`config.mk`:
```
export PLATFORM = asap7
export DESIGN_NAME = fetch_unit
export DESIGN_NICKNAME = d
export VERILOG_FILES = /design/src/rtl/fetch_pkg.sv /design/src/rtl/fetch_fifo.sv /design/src/rtl/fetch_unit.sv
export SDC_FILE = /design/constraint.sdc
export NUM_CORES = 1
export LEC_CHECK = 0
export ABC_AREA = 1
export BUFFER_PORTS_ARGS = -buffer_cell BUFx2_ASAP7_75t_R
export CORE_ASPECT_RATIO = 1.1
export CORE_MARGIN = 1
export CORE_UTILIZATION = 45
export CORNER = BC
export CTS_BUF_LIST = BUFx4_ASAP7_75t_R BUFx8_ASAP7_75t_R
export DETAILED_ROUTE_END_ITERATION = 8
export GPL_TIMING_DRIVEN = 0
export PLACE_DENSITY_LB_ADDON = 0.15
export SYNTH_ARGS = -nofsm -noshare
export SYNTH_HDL_FRONTEND = slang
export SYNTH_SLANG_ARGS = --single-unit
```
`constraint.sdc`:
```
# times in ps, capacitances in fF
create_clock -name Clock -period 370 [get_ports Clock]
set_input_delay 18.5 -clock Clock [delete_from_list [all_inputs] [get_ports Clock]]
set_output_delay 18.5 -clock Clock [all_outputs]
set_load 2 [all_outputs]
```
`src/rtl/fetch_pkg.sv`:
```
// ---------------------------------------------------------------------------
// fetch_pkg
// Shared types and constants for the instruction fetch stage.
//   fetch_state_t : request FSM states (IDLE / REQ / DISCARD)
//   fetch_entry_t : one prefetch FIFO entry {pc, instr}
//   INSTR_NOP     : word presented downstream when nothing is valid
//   PC_STEP       : sequential PC increment in bytes
//   align_word()  : clears the byte-offset bits of an address
// ---------------------------------------------------------------------------
package fetch_pkg;

  typedef enum logic [1:0] {
    IDLE    = 2'd0,
    REQ     = 2'd1,
    DISCARD = 2'd2
  } fetch_state_t;

  localparam logic [31:0] INSTR_NOP = 32'h0000_0000;
  localparam logic [31:0] PC_STEP   = 32'd4;

  typedef struct packed {
    logic [31:0] pc;
    logic [31:0] instr;
  } fetch_entry_t;

  function automatic logic [31:0] align_word(input logic [31:0] addr);
    return addr & ~32'd3;
  endfunction

endpackage

```
`src/rtl/fetch_fifo.sv`:
```
// ---------------------------------------------------------------------------
// fetch_fifo
// Small prefetch FIFO holding fetched {pc, instr} pairs.
// Ports:
//   clk, rst  : clock, asynchronous active-high reset
//   push      : write wr_entry at the tail
//   pop       : drop the head entry
//   flush     : empty the FIFO (wins over push/pop)
//   wr_entry  : entry to write
//   head      : current head entry (combinational read, meaningful when count!=0)
//   count     : number of valid entries (0..DEPTH)
// ---------------------------------------------------------------------------
module fetch_fifo
  import fetch_pkg::*;
#(
  parameter  int DEPTH = 2,
  localparam int AW    = $clog2(DEPTH),
  localparam int CW    = AW + 1
) (
  input  logic              clk,
  input  logic              rst,
  input  logic              push,
  input  logic              pop,
  input  logic              flush,
  input  fetch_entry_t      wr_entry,
  output fetch_entry_t      head,
  output logic [CW-1:0]     count
);

  fetch_entry_t mem [DEPTH];
  logic [AW-1:0] wr_ptr;
  logic [AW-1:0] rd_ptr;

  // Storage needs no reset: entries are only observed through count.
  always_ff @(posedge clk) begin
    if (push && !flush) begin
      mem[wr_ptr] <= wr_entry;
    end
  end

  // Pointers wrap naturally because DEPTH is a power of two.
  always_ff @(posedge clk or posedge rst) begin
    if (rst) begin
      wr_ptr <= '0;
      rd_ptr <= '0;
      count  <= '0;
    end else if (flush) begin
      wr_ptr <= '0;
      rd_ptr <= '0;
      count  <= '0;
    end else begin
      if (push) wr_ptr <= wr_ptr + AW'(1);
      if (pop)  rd_ptr <= rd_ptr + AW'(1);
      count <= count + CW'(push) - CW'(pop);
    end
  end

  assign head = mem[rd_ptr];

endmodule

```
`src/rtl/fetch_unit.sv`:
```
// ---------------------------------------------------------------------------
// fetch_unit
// Instruction fetch stage: PC register, single-outstanding request FSM and
// a prefetch FIFO feeding the IF/DEC register.
// Ports:
//   Clock, Reset      : clock, asynchronous active-high reset
//   Stall             : decode hold, head entry is not consumed
//   BranchTaken       : redirect, flushes prefetched state
//   BranchAddr        : redirect target (low two bits ignored)
//   InstrReq          : memory request valid
//   InstrAddr         : memory request address
//   InstrReady        : memory accepts request, InstrData valid same cycle
//   InstrData         : fetched word
//   InstrOut, PCOut   : head instruction and its PC (zero when not valid)
//   ValidOut          : head entry valid
// ---------------------------------------------------------------------------
module fetch_unit
  import fetch_pkg::*;
#(
  parameter logic [31:0] RESET_PC = 32'h0000_0000,
  parameter int          DEPTH    = 2
) (
  input  logic        Clock,
  input  logic        Reset,
  input  logic        Stall,
  input  logic        BranchTaken,
  input  logic [31:0] BranchAddr,
  output logic        InstrReq,
  output logic [31:0] InstrAddr,
  input  logic        InstrReady,
  input  logic [31:0] InstrData,
  output logic [31:0] InstrOut,
  output logic [31:0] PCOut,
  output logic        ValidOut
);

  localparam int CW = $clog2(DEPTH) + 1;

  fetch_state_t  state;
  fetch_state_t  state_next;
  logic [31:0]   pc;
  logic [31:0]   pc_next;
  logic [31:0]   discard_addr;
  logic [31:0]   discard_addr_next;
  logic [CW-1:0] count;
  logic [CW:0]   count_next;
  fetch_entry_t  head;
  fetch_entry_t  push_entry;
  logic          transfer;
  logic          push;
  logic          pop;
  logic          has_room;

  // An abandoned request keeps presenting its original address until the
  // memory takes it, even though the PC already points at the target.
  assign InstrReq  = (state == REQ) || (state == DISCARD);
  assign InstrAddr = (state == DISCARD) ? discard_addr : pc;

  assign transfer   = InstrReq & InstrReady;
  assign push       = transfer & (state == REQ) & ~BranchTaken;
  assign ValidOut   = (count != '0);
  assign pop        = ValidOut & ~Stall & ~BranchTaken;
  assign count_next = {1'b0, count} + (CW+1)'(push) - (CW+1)'(pop);
  assign has_room   = count_next < (CW+1)'(DEPTH);
  assign push_entry = '{pc: pc, instr: InstrData};

  assign InstrOut = ValidOut ? head.instr : INSTR_NOP;
  assign PCOut    = ValidOut ? head.pc    : 32'h0000_0000;

  fetch_fifo #(
    .DEPTH(DEPTH)
  ) u_fifo (
    .clk      (Clock),
    .rst      (Reset),
    .push     (push),
    .pop      (pop),
    .flush    (BranchTaken),
    .wr_entry (push_entry),
    .head     (head),
    .count    (count)
  );

  // Next-state logic. A redirect overrides everything; otherwise the FSM
  // keeps one request in flight while the FIFO can absorb its result, and
  // leaves REQ only on a completed transfer.
  always_comb begin
    state_next        = state;
    pc_next           = pc;
    discard_addr_next = discard_addr;
    if (BranchTaken) begin
      pc_next = align_word(BranchAddr);
      unique case (state)
        IDLE: state_next = REQ;
        REQ: begin
          if (InstrReady) begin
            state_next = REQ;
          end else begin
            state_next        = DISCARD;
            discard_addr_next = pc;
          end
        end
        DISCARD: if (InstrReady) state_next = REQ;
        default: state_next = IDLE;
      endcase
    end else begin
      unique case (state)
        IDLE: if (has_room) state_next = REQ;
        REQ: begin
          if (transfer) begin
            pc_next = pc + PC_STEP;
            if (!has_room) state_next = IDLE;
          end
        end
        DISCARD: if (InstrReady) state_next = REQ;
        default: state_next = IDLE;
      endcase
    end
  end

  // State registers; reset abandons any request in flight.
  always_ff @(posedge Clock or posedge Reset) begin
    if (Reset) begin
      state        <= IDLE;
      pc           <= RESET_PC;
      discard_addr <= '0;
    end else begin
      state        <= state_next;
      pc           <= pc_next;
      discard_addr <= discard_addr_next;
    end
  end

endmodule

```
# Word level (Yosys, flattened, before mapping)
# Memory sizes are Yosys's and may differ from the RTL's.
# Index checks and enable logic that the tools add are counted.
totals:
  reg_bits: 70
  ram_bits: 128
  inputBits: 69
  output_inout_bits: 98
  elab_cells: 61
  memories: 1
mem_list:
  columns: ["memory", "depth", "word_bits", "rd", "rd_clocked_by_memory_dff", "write_ports", "line", "text"]
  rows:
  - ["u_fifo.mem", 2, 64, 1, 0, 1, "fetch_fifo.sv:30", "fetch_entry_t mem [DEPTH];"]
classes:
  addsub: 7
  order_cmp: 1
  n_eq_ne: 5
  n_mux: 21
  bitwise_logic: 8
  n_reduce_logical: 12
op_table:
  columns: ["operator", "count"]
  rows:
  - ["32-bit 2-to-1 mux", 6]
  - ["32-bit by 3-bit adder with 32-bit output (second input constant)", 1]
  - ["2-bit 2-to-1 mux", 7]
  - ["2-bit case mux with 3 select lines", 2]
  - ["2-bit nonzero test", 5]
  - ["3-bit != test (second input constant)", 3]
  - ["1-bit 2-to-1 mux", 6]
  - ["3-bit AND reduction", 2]
  - ["1-bit bitwise AND", 5]
  - ["2-bit by 1-bit adder with 3-bit output", 1]
  - ["3-bit by 2-bit < comparator with 1-bit output (second input constant)", 1]
  - ["1-bit inverter", 3]
  - ["3-bit by 1-bit subtractor with 3-bit output", 1]
  - ["1-bit adder (second input constant)", 2]
  - ["2-bit by 1-bit adder with 2-bit output", 1]
  - ["2-bit by 1-bit == test with 1-bit output (second input constant)", 1]
  - ["2-bit == test (second input constant)", 1]
  - ["2-bit zero test", 1]
  - ["2-bit AND reduction", 1]
  - ["2-bit by 1-bit subtractor with 2-bit output", 1]
  - ["1-bit logical AND", 1]
  - ["1-bit zero test", 1]
  - ["1-bit logical OR", 1]

# Logic depth before layout (Yosys ltp)
# Gate-level depths: netlist (run 1).
logic_depth:
  word_depth: 12
  mapped_depth: 10
  depth_no_buf: 10

# Cells and area by module
# From an unflattened synthesis (run 1), not the netlist that was laid out.
hier_totals:
  hier_cells: 1190
  hier_area_um2: 150.276
by_module_without_submodules:
  columns: ["mod", "n_inst", "cells_each", "area_each_um2", "seq_area_each_um2"]
  rows:
  - ["fetch_fifo", 1, 653, 82.421, 38.841]
  - ["fetch_unit", 1, 537, 67.855, 23.503]

# Worst setup path before layout (run 1)
# No wires, ideal clock.
synth_timing:
  path_type: "register to register"
  from: "reg pc[2]"
  to: "reg pc[23]"
  setup_ps: 14.8
  arrival_ps: 193.2
  t_required_ps: 355.2
  path_slack_ps: 162.0
  stages_incl_launch_ff: 10
  n_path_buf: 0
  synth_period_minus_slack_ps: 208.0
  path_cell_list: "DFFASRHQNx1 > NOR2x2 > NAND2x2 > NOR2x2 > NAND2x2 > NOR2x2 > NAND2x1 > INVx2 > AO21x1 > NAND2x2"
synth_via:
  elab_chain_len: 4
synth_lines:
  columns: ["element", "line", "text"]
  rows:
  - ["start: declaration", "fetch_unit.sv:41", "logic [31:0] pc;"]
  - ["start signal: assignment", "fetch_unit.sv:128", "pc <= pc_next;"]
  - ["32-bit by 3-bit adder with 32-bit output", "fetch_unit.sv:110", "pc_next = pc + PC_STEP;"]
  - ["32-bit 2-to-1 mux", "fetch_unit.sv:109", "if (transfer) begin"]
  - ["32-bit 2-to-1 mux", "fetch_unit.sv:106", "unique case (state)"]
  - ["32-bit 2-to-1 mux", "fetch_unit.sv:90", "if (BranchTaken) begin"]
# No other way between the ends. The select of a mux whose other input is x is not followed.
# A chain may end at the register's enable or synchronous reset.

# Worst setup path in the final report (run 1)
layout_timing:
  from: "reg state[0]"
  to: "out InstrAddr[15]"
layout_via:
  elab_chain_len: 2
layout_lines:
  columns: ["element", "line", "text"]
  rows:
  - ["start: declaration", "fetch_unit.sv:39", "fetch_state_t state;"]
  - ["start signal: assignment", "fetch_unit.sv:127", "state <= state_next;"]
  - ["2-bit == test", "fetch_unit.sv:57", "assign InstrAddr = (state == DISCARD) ? discard_addr : pc;"]
  - ["32-bit 2-to-1 mux", "fetch_unit.sv:57", null]
  - ["end: declaration", "fetch_unit.sv:29", "output logic [31:0] InstrAddr,"]
# No other way between the ends.

==> impl_results.md, run 1 <==
- Status: complete, no violations
- Setup TNS Final: 0 ps
- Critical path endpoint: InstrAddr[15]
- Synth area leader: DFFHQNx1
- Finished Cell Area: between 150 and 200 um2
- Starting Density: 45.5%
- Vias/cell: between 6 and 7
- Pwr Total: ~3500 uW
- Setup Skew: 6.22 ps
- Highest clock rate: 3.67 GHz
- Crit path from: state[0]
- Uppermost layer routed: M5
- Total CTS buffers: 17
- Largest net degree at the start of global routing: 39
- Clk pwr share: about 15%
- Critical Path Start Type: register
- Area Overhead vs Synth: 26.0%
- Length of routed M4 wiring: around 300 um
- H-tree levels: 4
- Sequential power share: between 40% and 50%
- Core region area: ~310 um2
- First-pass DRT Iterations: 4
- Internal power: roughly 2300 uW
- Hold Violations, Final: 0
- GRT Overall Usage: 10.7%
- Max transition margin: 57.2%
- Mapped Cells: 1080
- Final period utilization: around three quarters
- Post-CTS resize count: 0
- DP HPWL: around 2.4 mm
- Post-CTS Repair Setup Buffers: 0
- Post-synthesis cell type count: 34
- Num ports: about 170
- Die area: approximately 380 um2
- Detailed Route WL: 3.32 mm
- Synth warn: 1
- Comb pwr share: 41.3%
- Commonest cells in the netlist: AO21x1, NOR2x1, DFFHQNx1
- Final cell count without fillers: ~1700
- Cell Area, Synth: between 100 and 150 um2
- Worst hold path type: input port to register
- Switch Pwr: between 1000 and 1500 uW
- Row count: about 70
- Kind of end point of the critical path: primary output
- Final Max Slew Viols: 0
- Setup CP Type: register to primary output
- Maximum vdd drop: 4.11 mV
- GRT overflow: 0
- Critical path arrival: 254 ps
- Final setup viols: 0
- N_diodes: 0
- CTS root buffer: BUFx4
- Async SR Flop Fraction: 34.7%
- Drt wl/cell: between 2 and 2.5 um
- Vias in the first global route: just over 10000
- Sw Ratio: a little over a third
- Reg-to-Reg End: pc[28]
- Reg-to-reg startpoint: state[1]
- Drc violations: 0
- NumNets Final: 1576
- Maxcap violations: 0
- Setup ws final: 97.2 ps
- TritonCTS clock tree: done
- Placed insts: about 1400
- Syn_area_per_cell: 0.129 um2
- # clock sinks: 190
- Buffers on Ports: 160
- M3 wire length: 1.65 mm
- DRT antenna net count: 0
- Top_reg_cell synth: DFFHQNx1
- Wl on M2: ~1.3 mm
- RSZ-0062 raised after global routing: no
- Worst-skew pair later-pin latency: approximately 62 ps
- R2R setup slack: 134 ps
- Placement Cell Area: between 150 and 200 um2
- Sequential-to-total area share from yosys stat: a little over two fifths
- Via Count: approximately 11000
- Tmin final: roughly 270 ps
- Register bit total from synthesis: between 150 and 200
- Worst slack, placed: 144 ps
- Hold-fix buffers, CTS: approximately 180
- Slew @ Worst Pin: ~140 ps
- Chip width: about 19 um
- Worst path required time: 352 ps
- Die Height: approximately 20 um
- Maximum fanout along the worst path: 10
- Worst R2R Path Depth: 9
- First-pass GRT wire length: roughly 5.2 mm
- Clk buf depth: 2
- Clock slew at reported path FFs: 19 ps
- Most common cell in the synthesized netlist: AO21x1
- Routability Congestion: 0.565
- Leakage Power: between 0.09 and 0.1 uW
- Share of layout cells above drive strength 1: a little under two fifths
- Iter 0 DRT Violations: around 230
- Area contributors post-synth: DFFHQNx1, DFFASRHQNx1, AO21x1, NOR2x1, NAND2x1
- PD cells: between 15000 and 20000 nW/um2
- Synth top area share: between 20% and 30%
-- flip-flops by register name, summed over array words and instances (netlist names) --
signal	cells
u_fifo.wr_ptr	1
u_fifo.count	2
u_fifo.rd_ptr	1
discard_addr	30
pc	30
u_fifo.mem	124
state	2
-- power by group through the flow --
| stage | registers [uW] | logic, uW | clock network, uW |
|---|---|---|---|
| after floorplan | 1530 | 1070 | 0 |
| after global placement | 1550 | 1310 | 0 |
| after detailed placement | 1550 | 1320 | 0 |
| after CTS | 1530 | 1440 | 530 |
| after global routing | 1540 | 1520 | 549 |
| final | 1520 | 1440 | 522 |
-- layer usage --
metal / track usage [%] / up-vias
M7: 0 / -
M6: 0 / 0
M5: 2.35 / 0
M4: 2.68 / 102
M3: 22.3 / 605
M2: 24.6 / 5927
M1: - / 4320
-- how the worst min path moves through the flow --
stage | cells past startpoint | to | startpoint
3_3_place_gp | 3 | pc[13] | BranchAddr[13]
2_1_floorplan | 2 | pc[22] | BranchAddr[22]
3_5_place_dp | 3 | pc[13] | BranchAddr[13]
5_1_grt | 6 | pc[22] | BranchAddr[22]
6_report | 6 | pc[22] | BranchAddr[22]
4_1_cts | 5 | u_fifo.mem[1][25] | InstrData[25]
-- final cells by class --
cell class	instances	area (um2)
buffer	79	6.46
multi-input combinational	692	66.8
clock buffer	17	2.90
clock inverter	15	1.43
tie	70	3.06
inverter	117	5.16
sequential	190	61.2
fill	1796	131
timing repair buffer	340	25.0
tap	136	3.97
-- cells in the final DEF, fill, tap and decap left out, types with 5 or more instances in the layout --
| cell | instances |
|---|---|
| OA21x2 | 8 |
| AO22x1 | 11 |
| INVx3 | 5 |
| BUFx8 | 16 |
| AOI22x1 | 11 |
| NAND2x1 | 92 |
| BUFx2 | 400 |
| NOR2x2 | 5 |
| AOI21x1 | 7 |
| AND2x2 | 15 |
| XOR2x2 | 10 |
| TIEHIx1 | 66 |
| OAI21x1 | 23 |
| DFFASRHQNx1 | 66 |
| DFFHQNx1 | 124 |
| AO21x1 | 203 |
| NOR2x1 | 177 |
| NAND3x1 | 6 |
| BUFx3 | 10 |
| NAND2x2 | 7 |
| OA211x2 | 62 |
| BUFx4f | 5 |
| INVx2 | 5 |
| AND3x1 | 42 |
| INVx1 | 115 |
-- kinds of logic after synthesis --
kind of cell / count (synthesis) / share of synthesized area, %
AO/OA/AOI/OAI: 331 / 23.7
XOR/XNOR: 10 / 1.15
buffers and inverters: 196 / 8.31
flip-flops: 190 / 43.8
other: 2 / 0.0626
AND/OR/NAND/NOR: 351 / 23.0
-- critical path, cell delays in order (launching register included) --
cell,delay [ps]
DFFASRHQNx1,57
INVx1,17
NOR2x1,12
INVx1,23
BUFx2,35
NOR2x1,12
AO21x1,17
BUFx2,16
-- through the flow --
| stage | util, % | hold slack (ps) |
|---|---|---|
| 2_1_floorplan | - | 19.1 |
| 4_1_cts | 57.2 | 0.707 |
| 3_5_place_dp | 51.6 | 33.0 |
| 6_report | 57.3 | 2.95 |
| 5_1_grt | 57.3 | 0.981 |
| 3_3_place_gp | 51.5 | 33.0 |
(Power assumes the default switching activity.)
==> run 2: changes to the inputs <==
- clock period: 370 -> 250 ps (I/O delays scaled with it)
==> run 2 against run 1 <==
  * Flip-flop and latch count unchanged
  * Utilization increased by 1.6 points
  * Sequential share of layout area decreased by 0.97 points
  * Via count increased by 3.4%
  * Clock-buffer cell count unchanged
  * Critical path type is now register to register
  * Largest cell class unchanged
==> impl_results.md, run 2 (same netlist as run 1, synthesis figures left out) <==
- Clk pwr share: 14.8%
- Final Core Density: between 50% and 60%
- Maxcap violations: 0
- Clk buf depth: 2
- Worst path required time: between 200 and 300 ps
- Maximum fanout along the worst path: 7
- Num ports: 167
- Drt wl/cell: between 1.5 and 2 um
- Row count: a little under 70
- # clock sinks: 190
- DRT antenna net count: 0
- CTS root buffer: BUFx4
- Final Max Slew Viols: 0
- Kind of end point of the critical path: register
- Hold Path End: state[1]
- First-pass DRT Iterations: 4
- Tmin final: 243 ps
- Vias/cell: 6.57
- Hold Violations, Final: 0
- Biggest regs: u_fifo.mem (124), discard_addr (30), pc (30)
- Final period utilization: between 90 and 100%
- Highest clock rate: 4.12 GHz
- NumNets Final: ~1600
- Area Overhead vs Synth: 29.6%
- DP HPWL: between 2 and 2.5 mm
- Sequential power share: between 40% and 50%
- RSZ-0062 raised after global routing: no
- Share of layout cells above drive strength 1: between 30% and 40%
- Die Height: 20.5 um
- Setup CP Type: register to register
- Buffers on Ports: 160
- Critical path arrival: between 200 and 300 ps
- Final setup viols: 0
- First-pass GRT wire length: roughly 5.3 mm
- Routability Congestion: about 0.56
- Leakage Power: between 0.1 and 0.15 uW
- Largest net degree at the start of global routing: 39
- Most frequent cells in the layout: BUFx2, AO21x1, NOR2x1, DFFHQNx1, INVx1
- Critical Path Start Type: register
- Via Count: approximately 11000
- Slew @ Worst Pin: 136 ps
- Worst hold path type: input port to register
- Sw Ratio: 35.2%
- Internal power: ~3400 uW
- Vias in the first global route: about 11000
- Clock slew at reported path FFs: 19 ps
- N_diodes: 0
- Status: complete, no violations
- Reg with most FFs: u_fifo.mem
- Max transition margin: a little under three fifths
- Hold Startpoint: InstrReady
- Chip width: between 15 and 20 um
- TritonCTS clock tree: done
- R2R setup slack: 7 ps
- Worst R2R Path Depth: 10
- GRT Overall Usage: 10.9%
- H-tree levels: 4
- Reg-to-reg startpoint: pc[3]
- Reg-to-Reg End: pc[23]
- Final-layout fill cell count: 1771
- Maximum vdd drop: 6.07 mV
- Setup TNS Final: 0 ps
- Drc violations: 0
- Core region area: ~300 um2
- Comb pwr share: between 40% and 50%
- Total CTS buffers: 17
- Hold path depth: 5
- Starting Density: 45.5%
- Setup Skew: 6.09 ps
- Worst-skew pair later-pin latency: between 60 and 70 ps
- Commonest non-fill, non-tap cell in the layout: BUFx2
- Die area: about 380 um2
- Iter 0 DRT Violations: 224
- Detailed Route WL: 3.40 mm
- GRT overflow: 0
- Max reg flops: approximately 120
- PD cells: slightly below 30000 nW/um2
- Switch Pwr: between 1500 and 2000 uW
==> run 2: cell types whose count changed in the layout (fill, tap and decap cells not counted), sizes merged <==
| cell | before | now |
|---|---|---|
| BUF | 436 | 503 |
==> run 2: worst max-delay path by stage <==
stage / startpoint / end / slack (ps) / depth (start not counted)
2_1_floorplan: pc[2] / pc[23] / 42 / 9
3_3_place_gp: pc[2] / pc[23] / 25 / 9
3_5_place_dp: pc[2] / pc[23] / 24 / 9
4_1_cts: state[1] / InstrAddr[21] / 3 / 6
5_1_grt: state[0] / InstrAddr[21] / 0.3 / 7
6_report: pc[3] / pc[23] / 7 / 10
==> run 2: critical path, cell delays in order (launching register included) <==
cell and delay (ps):
DFFASRHQNx1 59, NOR2x2 18, NAND2x2 21, NOR2x2 19
NAND2x2 20, NOR2x2 22, NAND2x1 15, INVx2 7
AO21x1 20, NAND2x2 8, BUFx2 13
==> run 2: per-stage QoR <==
step	std cells	setup slack, ps	instance area, um2	hold slack, ps	total power [uW]
after global placement	1444	25.3	158	27.0	4240
final	1723	7.33	181	3.66	5220
after detailed placement	1445	24.1	159	27.0	4250
after floorplan	1148	42.0	143	13.1	3860
after global routing	1723	0.290	181	0.897	5400
after CTS	1721	3.26	181	0.0294	5230
==> run 2: layer usage <==
layer | vias up | wire length, um | part of all wire (%) | GRT usage [%]
M5 | 0 | 95 | 2.8 | 2.42
M6 | 0 | 0 | 0 | 0
M4 | 106 | 288 | 8.5 | 2.73
M1 | 4454 | - | - | -
M7 | - | 0 | 0 | 0
M2 | 6155 | 1320 | 39 | 24.8
M3 | 610 | 1690 | 50 | 23.0
==> run 2: area by class of cell <==
cell class | instances | area, um2 | area share [%]
multi-input combinational | 692 | 66.8 | 36.9
sequential | 190 | 61.2 | 33.8
timing repair buffer | 407 | 30.0 | 16.6
buffer | 79 | 6.53 | 3.61
inverter | 117 | 5.18 | 2.86
tap | 136 | 3.97 | 2.19
tie | 70 | 3.06 | 1.69
clock buffer | 17 | 2.90 | 1.60
clock inverter | 15 | 1.43 | 0.789
==> run 2: power groups by stage <==
| stage | registers, uW | clock network (uW) | logic, uW |
|---|---|---|---|
| CTS | 2250 | 784 | 2190 |
| finish | 2250 | 774 | 2200 |
| global route | 2280 | 813 | 2310 |
| detailed placement | 2290 | 0 | 1960 |
| global placement | 2290 | 0 | 1950 |
| floorplan | 2270 | 0 | 1590 |
==> run 2: repair_timing <==
item	in CTS	in global routing
endpoints found under the hold margin	135	0
setup buffers	3	2
setup endpoints to repair	62	69
pin swaps	0	0
cloned	0	0
hold buffers	241	0
resized for setup	3	3
==> run 3: changes to the inputs <==
- PLACE_DENSITY_LB_ADDON: 0.15 -> 0.12
==> run 3 against run 2 <==
  * Critical path depth did not move
  * First-iteration DRC count rose by 14%
  * Clock skew fell by 0.31 ps
  * Via count fell by 0.13%
  * Worst setup slack got worse by 1.7 ps
  * Hold slack got worse by 0.63 ps
  * Final cell count did not move
  * Clock power barely moved
  * Utilization fell by 0.081 points
  * Sequential share of layout area barely moved
  * Critical path type unchanged
  * Largest cell class unchanged
==> impl_results.md, run 3 (same netlist as run 1, synthesis figures left out) <==
- Final cell count without fillers: 1723
- Row count: just under 70
- Worst hold path type: input port to register
- Max transition margin: just over 70%
- Most frequent cells in the layout: BUFx2, AO21x1, NOR2x1, DFFHQNx1, INVx1
- Via Count: between 10000 and 15000
- Buf+Inv Stages, Crit Path: 2
- Setup TNS Final: 0 ps
- Slew @ Worst Pin: 92.5 ps
- Final setup viols: 0
- GRT Overall Usage: between 10% and 20%
- Area Overhead vs Synth: 29.4%
- Core region area: ~310 um2
- First-pass DRT Iterations: 4
- Maxcap violations: 0
- Setup Skew: a little under 6 ps
- Hold Path End: state[1]
- Setup CP Type: register to register
- Kind of end point of the critical path: register
- Routability Congestion: 0.564
- NumNets Final: roughly 1600
- Pwr Total: between 5000 and 6000 uW
- TritonCTS clock tree: done
- Share of layout cells above drive strength 1: roughly 40%
- Critical path arrival: ~290 ps
- Vias/cell: roughly 6.6
- Chip width: around 19 um
- R2R setup slack: 6 ps
- Reg-to-Reg End: pc[23]
- H-tree levels: 4
- Largest net degree at the start of global routing: 40
- # clock sinks: between 150 and 200
- Reg with most FFs: u_fifo.mem
- Reg-to-reg startpoint: pc[2]
- Biggest regs: u_fifo.mem (124), discard_addr (30), pc (30)
- Hold Startpoint: InstrReady
- Hold path depth: 5
- Commonest non-fill, non-tap cell in the layout: BUFx2
- Placement Cell Area: approximately 160 um2
- Worst path required time: between 200 and 300 ps
- DRT antenna net count: 0
- Drt wl/cell: ~2.0 um
- Worst R2R Path Depth: 10
- Leakage Power: between 0.1 and 0.15 uW
- GRT overflow: 0
- DP HPWL: around 2.4 mm
- Tmin final: between 200 and 250 ps
- Starting Density: between 40% and 50%
- Detailed Route WL: 3.39 mm
- Worst-skew pair later-pin latency: just over 60 ps
- Clock slew at reported path FFs: between 15 and 20 ps
- Final Max Slew Viols: 0
- First-pass GRT wire length: roughly 5.3 mm
- Iter 0 DRT Violations: approximately 260
- Critical path's top delay family: simple AND/OR/NAND/NOR gates
- Critical Path Start Type: register
- Num ports: 167
- Status: complete, no violations
- Highest clock rate: 4.09 GHz
- Hold Violations, Final: 0
- N_diodes: 0
- Crit path cell chain: NOR2x2 > NAND2x2 > NOR2x2 > NAND2x2 > NOR2x2 > NAND2x1 > INVx2 > AO21x1 > NAND2x2 > BUFx2
- PD cells: between 20000 and 30000 nW/um2
- Maximum vdd drop: 6.22 mV
- Die area: just under 400 um2
- Drc violations: 0
- Final period utilization: ~100%
- Max reg flops: between 100 and 150
- Finished Cell Area: about 180 um2
- Slowest stage cell, crit path: DFFASRHQNx1
- Vias in the first global route: 10607
- Final Core Density: 58.8%
- Total CTS buffers: 17
- Buffers on Ports: 160
- Clk buf depth: 2
- Maximum fanout along the worst path: 7
- Placed insts: between 1000 and 1500
- CTS root buffer: BUFx4
- Die Height: slightly above 20 um
- Max stage delay on crit path: 59 ps
run 3: worst max-delay path by stage:
| stage | startpoint | end | slack [ps] | cells after the start |
|---|---|---|---|---|
| 2_1_floorplan | pc[2] | pc[23] | 42 | 9 |
| 3_3_place_gp | pc[2] | pc[23] | 25 | 9 |
| 3_5_place_dp | pc[2] | pc[23] | 25 | 9 |
| 4_1_cts | u_fifo.count[1] | PCOut[21] | 1 | 5 |
| 5_1_grt | u_fifo.count[1] | PCOut[15] | -0.5 | 5 |
| 6_report | pc[2] | pc[23] | 6 | 10 |
run 3: tightest hold or removal path, stage by stage:
cell and delay, ps:
BUFx2 10, BUFx2 15, BUFx2 15, INVx1 8, AO21x1 16
run 3: power by group:
| part | internal [uW] | switching [uW] |
|---|---|---|
| Sequential | 1920 | 333 |
| Combinational | 1130 | 1070 |
| Clock | 333 | 439 |
| Total | 3380 | 1840 |
run 3: cell type report:
cell class / instances / area (um2)
clock inverter: 15 / 1.21
clock buffer: 17 / 2.90
sequential: 190 / 61.2
tie: 70 / 3.06
fill: 1769 / 127
tap: 136 / 3.97
timing repair buffer: 407 / 30.0
inverter: 117 / 5.18
multi-input combinational: 692 / 66.8
buffer: 79 / 6.53
run 3: what timing repair did:
| item | in CTS | in global routing |
|---|---|---|
| gates resized for setup | 3 | 3 |
| setup buffers | 2 | 1 |
| hold buffers | 239 | 4 |
| pin swaps | 0 | 0 |
| setup endpoints to repair | 43 | 95 |
| hold endpoints to repair | 125 | 4 |
run 3: per-layer routing:
| layer | routed length [um] | share of wire, % | vias up | track usage (%) |
|---|---|---|---|---|
| M3 | 1690 | 50 | 645 | 22.7 |
| M4 | 310 | 9.1 | 98 | 2.65 |
| M2 | 1310 | 39 | 6113 | 24.8 |
| M5 | 78 | 2.3 | 0 | 2.06 |
| M6 | 0 | 0 | 0 | 0 |
| M1 | - | - | 4454 | - |
| M7 | 0 | 0 | - | 0 |
run 3: per-stage QoR:
stage | setup slack, ps | hold WS [ps]
after CTS | 1.35 | 0.0137
after global placement | 25.2 | 27.0
final | 5.65 | 3.03
after detailed placement | 24.7 | 26.5
after floorplan | 42.0 | 13.1
after global routing | -0.515 | 1.22
